`src/rtl/rsa_modexp_param.sv`:
```
// Modular exponentiation m^e mod n, left-to-right square-and-multiply.
// Each modular product uses an interleaved shift-add multiplier that takes
// WIDTH+1 cycles (one setup cycle plus one iteration per multiplier bit).
//
// Handshake: start is sampled only in IDLE. An accepted start captures
// message/exponent/modulus, and busy stays high until the cycle done is
// high. done is a single-cycle pulse. error is valid in that same cycle.
// result holds its value until the next accepted start reaches FINISH.
// start seen while busy (FINISH included) is dropped, not queued.
module rsa_modexp_param #(
  parameter int WIDTH     = 128,
  parameter int EXP_WIDTH = WIDTH
) (
  input  logic                 clk,
  input  logic                 reset,
  input  logic                 start,
  input  logic [WIDTH-1:0]     message,
  input  logic [EXP_WIDTH-1:0] exponent,
  input  logic [WIDTH-1:0]     modulus,
  output logic [WIDTH-1:0]     result,
  output logic                 busy,
  output logic                 done,
  output logic                 error,
  output logic [2:0]           dbg_state_o
);

  localparam int IW = (EXP_WIDTH > 1) ? $clog2(EXP_WIDTH) : 1;
  localparam int CW = $clog2(WIDTH + 1);
  localparam int AW = WIDTH + 2;

  localparam logic [IW-1:0] IDX_TOP  = IW'(EXP_WIDTH - 1);
  localparam logic [IW-1:0] IDX_ONE  = IW'(1);
  localparam logic [CW-1:0] CNT_ONE  = CW'(1);
  localparam logic [CW-1:0] CNT_LAST = CW'(WIDTH);

  localparam logic [2:0] S_IDLE   = 3'd0;
  localparam logic [2:0] S_CHECK  = 3'd1;
  localparam logic [2:0] S_SCAN   = 3'd2;
  localparam logic [2:0] S_SQ     = 3'd3;
  localparam logic [2:0] S_MUL    = 3'd4;
  localparam logic [2:0] S_FINISH = 3'd5;

  logic [2:0]           state_q, state_d;
  logic [WIDTH-1:0]     m_q, m_d;
  logic [EXP_WIDTH-1:0] e_q, e_d;
  logic [WIDTH-1:0]     n_q, n_d;
  logic [WIDTH-1:0]     r_q, r_d;        // running value of the exponentiation
  logic [WIDTH-1:0]     a_q, a_d;        // multiplicand added into the accumulator
  logic [WIDTH-1:0]     b_q, b_d;        // multiplier, shifted left each iteration
  logic [AW-1:0]        p_q, p_d;        // shift-add accumulator, always < n
  logic [CW-1:0]        cnt_q, cnt_d;    // 0 = setup, 1..WIDTH = iterations
  logic [IW-1:0]        idx_q, idx_d;    // scan pointer, then current exponent bit
  logic [WIDTH-1:0]     result_q, result_d;
  logic                 error_q, error_d;

  logic [AW-1:0] n_ext, p_dbl, p_red1, p_sum, p_red2, p_step;
  logic [IW-1:0] idx_m1;
  logic          mul_last;

  // One shift-add step: double and reduce, then add the multiplicand and reduce.
  always_comb begin
    n_ext  = {2'b00, n_q};
    p_dbl  = p_q << 1;
    p_red1 = (p_dbl >= n_ext) ? (p_dbl - n_ext) : p_dbl;
    p_sum  = p_red1 + {2'b00, a_q};
    p_red2 = (p_sum >= n_ext) ? (p_sum - n_ext) : p_sum;
    p_step = b_q[WIDTH-1] ? p_red2 : p_red1;
  end

  assign idx_m1   = idx_q - IDX_ONE;
  assign mul_last = (cnt_q == CNT_LAST);

  // Sequencer: operand check, leading-zero scan, square/multiply per bit.
  // The first set exponent bit is found by looking one bit ahead, so it
  // costs no scan cycle of its own.
  always_comb begin
    state_d  = state_q;
    m_d      = m_q;
    e_d      = e_q;
    n_d      = n_q;
    r_d      = r_q;
    a_d      = a_q;
    b_d      = b_q;
    p_d      = p_q;
    cnt_d    = cnt_q;
    idx_d    = idx_q;
    result_d = result_q;
    error_d  = error_q;

    case (state_q)
      S_IDLE: begin
        if (start) begin
          m_d     = message;
          e_d     = exponent;
          n_d     = modulus;
          state_d = S_CHECK;
        end
      end

      S_CHECK: begin
        if ((n_q < WIDTH'(2)) || (m_q >= n_q)) begin
          result_d = '0;
          error_d  = 1'b1;
          state_d  = S_FINISH;
        end else begin
          error_d = 1'b0;
          if (e_q[IDX_TOP]) begin
            r_d     = m_q;
            idx_d   = IDX_TOP - IDX_ONE;
            cnt_d   = '0;
            state_d = S_SQ;
          end else begin
            idx_d   = IDX_TOP;
            state_d = S_SCAN;
          end
        end
      end

      S_SCAN: begin
        // bit idx_q is known to be zero; decide using the bit below it
        if (idx_q == '0) begin
          result_d = WIDTH'(1);
          r_d      = WIDTH'(1);
          state_d  = S_FINISH;
        end else if (e_q[idx_m1]) begin
          r_d = m_q;
          if (idx_m1 == '0) begin
            result_d = m_q;
            state_d  = S_FINISH;
          end else begin
            idx_d   = idx_m1 - IDX_ONE;
            cnt_d   = '0;
            state_d = S_SQ;
          end
        end else begin
          idx_d = idx_m1;
        end
      end

      S_SQ, S_MUL: begin
        if (cnt_q == '0) begin
          a_d   = r_q;
          b_d   = (state_q == S_SQ) ? r_q : m_q;
          p_d   = '0;
          cnt_d = CNT_ONE;
        end else begin
          p_d   = p_step;
          b_d   = b_q << 1;
          cnt_d = cnt_q + CNT_ONE;
          if (mul_last) begin
            cnt_d = '0;
            r_d   = p_step[WIDTH-1:0];
            if ((state_q == S_SQ) && e_q[idx_q]) begin
              state_d = S_MUL;
            end else if (idx_q == '0) begin
              result_d = p_step[WIDTH-1:0];
              state_d  = S_FINISH;
            end else begin
              idx_d   = idx_m1;
              state_d = S_SQ;
            end
          end
        end
      end

      S_FINISH: begin
        state_d = S_IDLE;
      end

      default: begin
        state_d = S_IDLE;
      end
    endcase
  end

  // State and datapath registers with synchronous reset.
  always_ff @(posedge clk) begin
    if (reset) begin
      state_q  <= S_IDLE;
      m_q      <= '0;
      e_q      <= '0;
      n_q      <= '0;
      r_q      <= '0;
      a_q      <= '0;
      b_q      <= '0;
      p_q      <= '0;
      cnt_q    <= '0;
      idx_q    <= '0;
      result_q <= '0;
      error_q  <= 1'b0;
    end else begin
      state_q  <= state_d;
      m_q      <= m_d;
      e_q      <= e_d;
      n_q      <= n_d;
      r_q      <= r_d;
      a_q      <= a_d;
      b_q      <= b_d;
      p_q      <= p_d;
      cnt_q    <= cnt_d;
      idx_q    <= idx_d;
      result_q <= result_d;
      error_q  <= error_d;
    end
  end

  assign result      = result_q;
  assign error       = error_q;
  assign busy        = (state_q != S_IDLE);
  assign done        = (state_q == S_FINISH);
  assign dbg_state_o = state_q;

endmodule

```
`config.mk`:
```
export PLATFORM = asap7
export DESIGN_NAME = rsa_modexp_param
export DESIGN_NICKNAME = d
export VERILOG_FILES = /design/src/rtl/rsa_modexp_param.sv
export SDC_FILE = /design/constraint.sdc
export NUM_CORES = 2
export LEC_CHECK = 0
export BUFFER_PORTS_ARGS = -buffer_cell BUFx2_ASAP7_75t_R
export CAP_MARGIN = 25
export CORE_MARGIN = 1
export CORE_UTILIZATION = 24
export CORNER = WC
export DETAILED_ROUTE_END_ITERATION = 6
export PLACE_DENSITY = 0.38
export SKIP_CTS_REPAIR_TIMING = 1
export SLEW_MARGIN = 0
export SYNTH_ARGS = -nofsm -noshare
export SYNTH_HDL_FRONTEND = slang
export SYNTH_SLANG_ARGS = --single-unit
```
`constraint.sdc`:
```
# times in ps, capacitances in fF
create_clock -name clk -period 2270 [get_ports clk]
set_input_delay 227 -clock clk [delete_from_list [all_inputs] [get_ports clk]]
set_output_delay 227 -clock clk [all_outputs]
set_load 3 [all_outputs]
```
==> results.md <==
* Worst setup margin at 35.6 ps
* Syn-to-layout area delta at 7.46%
* Via count at between 100k and 150k
* Slowest-stage cell, CP: DFFHQNx1
* Sequential area share after synthesis at 19.6%
* R2r worst-path depth at 43
* Worst-margin pin slew at about 280 ps
* Syn_nets at 13.7k
* Largest net degree at the start of global routing at 91
* H-tree depth at 3
* Avg Cell Area, Syn at 0.117 um^2
* CTS buffer count at 78
* Slew Limit Fails at 0
* Most common cell after layout, fill and taps aside: BUFx2
* Most frequent cells in the layout: BUFx2, AO21x1, OA211x2
* Clk buf depth at 4
* Skew final at 27.2 ps
* First-pass GRT wire length at between 90000 and 100000 um
* Mapped Cells at 13.3k
* Reg-to-reg slack, setup at 36 ps
* Non-Filler Cell Area, Final at approximately 1700 um^2
* Placed cell area at 1620 um^2
* Peak fanout along the critical path at 16
* Leakage power at ~24000 nW
* I/O pins at approximately 520
* Crit share post-route at between 90% and 100%
* Fillers at 30.4k
* Total Nets Final at 14.2k
* Vias per std cell at 9.49
* Post-synthesis cell area at 1550 um^2
* 1st-iter DRT viols at 2813
* # diodes at 0
* Die W at ~82 um
* Chip height at 82.5 um
* Main flop type after synthesis: DFFHQNx1
* Fmax at 448 MHz
* Overflow after GRT at 0
* Outcome: finished clean
* Switching share of total power at 45.3%
* Total Routing Usage GR at about an eighth
* Critical Path Most Common Cell: BUFx6f
* Fin Setup TNS at 0 ps
* Clock Latency Late Sink at 180 ps
* Yosys reg bits at 1044
* Power Density at 2620 nW/um^2
* Max cap viols at 0
* Multi-input logic area at 1100 um^2
* Placer Congestion at 0.677
* Crit. Startpoint: p_q[0]
* Placed Instances at between 10k and 15k
* Sequential share of power at between 15 and 20%
* Post-route ant nets at 0
* Final setup viols at 0
* Fraction of layout cells with a size suffix above 1 at a little under half
* Clock power share at 11.8%
* Synth async-reset ratio at 0%
* Clock slew at reported path FFs at 23 ps
* Endpoints failing hold at 0
* FF-to-FF Start: p_q[0]
* CTS sink cnt at approximately 1.0k
* Worst vdd ir at 0.000969 V
* Layout Cells excl Fill at 14.9k
* Final worst path period need at 2234 ps
* Top-area cell type share of the netlist area at 19.6%
* Rel. slew slack at between 10% and 20%
* Pint at 0.00237 W
* First-pass iteration count of the detailed router at 7
* Startpoint Class: flop
* Dpl hpwl at 64000 um
* Flip-flop and latch area at approximately 300 um^2
* Ys Warns at 1
* Hold crit path type: reg2reg
* Reg-to-reg endpoint: r_q[54]
* Psw at 0.00199 W
* Critical path class: reg2reg
* Die area at 6800 um^2
* Critical Path RT at 2402 ps
* Port Buf Inserts at 520
* Synth unique cells at 52
* RSZ-0062 raised after global routing: false
* Critical Path End: r_q[54]
* Std cell rows at 297
* Ranking of synthesized cells by area: DFFHQNx1, OA211x2, XNOR2x2
* Logic pwr share at 70.1%
* CP Data Arrival Time at roughly 2400 ps
* Starting Density at roughly a quarter
* Core Footprint at between 6000 and 7000 um^2
* CP Capture Type: flop
* Root Driver: BUFx16f
* Largest area contributor in the synthesized netlist: DFFHQNx1
* WL/cell at 5.21 um
* Vias in the first global route at 115k
* Dpl ws at 76.4 ps
* DRT Wirelength at between 70000 and 80000 um
* CP max stage delay at 99 ps
* DRC viols at 0
* TritonCTS clock tree: built
==> synthesized netlist by cell type, types with 111 or more instances <==
cell type  number
OA21x2        673
AO221x1       160
OR4x1         164
MAJx2         306
INVx1         893
AO21x1       1282
DFFHQNx1     1044
AND3x1        385
AND4x1        255
OR2x2         317
AOI21x1       287
AO22x1        111
NAND2x1       928
BUFx2        1369
OA211x2      1124
OR3x1         415
XNOR2x2       775
OAI21x1       266
NOR2x1        332
AND2x2        982
AOI211x1      226
==> worst min path at each step <==
stage	start	end	slack [ps]	cells past startpoint
after floorplan	b_q[14]	b_q[14]	81	1
after global placement	b_q[56]	b_q[56]	84	1
after detailed placement	b_q[38]	b_q[38]	83	1
after CTS	reset	b_q[14]	46	2
after global routing	reset	r_q[12]	70	2
final	b_q[2]	b_q[2]	84	1
==> critical path, delay by kind of cell, from the launching register on <==
family / cells / cell delay, ps
fa+ha+maj: 4 / 194
buf+inv: 11 / 459
flops: 1 / 99
compound gates: 20 / 940
simple gates: 6 / 355
xor+xnor: 2 / 92
==> state kept, by name, indices dropped and copies added (netlist names) <==
name / count
idx_q: 7
p_q: 129
dbg_state_o: 3
a_q: 128
n_q: 128
cnt_q: 8
r_q: 128
e_q: 128
b_q: 128
m_q: 128
error: 1
result: 128
==> logic make-up after synthesis <==
kind of cell | Yosys count | synth area share [%]
and+or+nand+nor | 3951 | 23.2
adders and majority gates | 309 | 2.62
DFF | 1044 | 19.6
AOI/OAI and AO/OA | 4721 | 35.9
buffers and inverters | 2353 | 9.52
xor gates and xnor gates | 883 | 9.12
==> layout make-up <==
class / count / share of cell area [%]
well taps: 1042 / 1.82
multi-input cells: 9864 / 66.0
repair buffers: 1891 / 8.90
inverters: 895 / 2.35
clock buffers: 110 / 2.44
flip-flops and latches: 1044 / 18.2
clock inverters: 25 / 0.263
==> per-stage QoR <==
stage,hold slack (ps),util (%),total power (W)
after floorplan,81.1,-,0.00312
after global placement,84.0,25.2,0.00385
after detailed placement,83.3,25.2,0.00384
after CTS,45.8,25.9,0.00436
after global routing,70.2,25.9,0.00450
final,84.1,25.9,0.00438
==> power by group through the flow <==
stage	Sequential, W	Clock, W	Combinational (W)
final	0.000790	0.000518	0.00307
after global placement	0.000807	0	0.00304
after floorplan	0.000756	0	0.00236
after CTS	0.000791	0.000523	0.00304
after detailed placement	0.000805	0	0.00303
after global routing	0.000799	0.000538	0.00316
==> per-layer routing <==
| layer | routed length, um | up-vias | global-route usage [%] |
|---|---|---|---|
| M3 | 36700 | 8367 | 26.1 |
| M7 | 0 | - | 0 |
| M4 | 7390 | 923 | 4.69 |
| M5 | 2140 | 16 | 2.18 |
| M6 | 107 | 2 | 0.170 |
| M1 | - | 48000 | - |
| M2 | 31200 | 83700 | 29.6 |
Note: power is estimated with default switching activity, not from simulation.
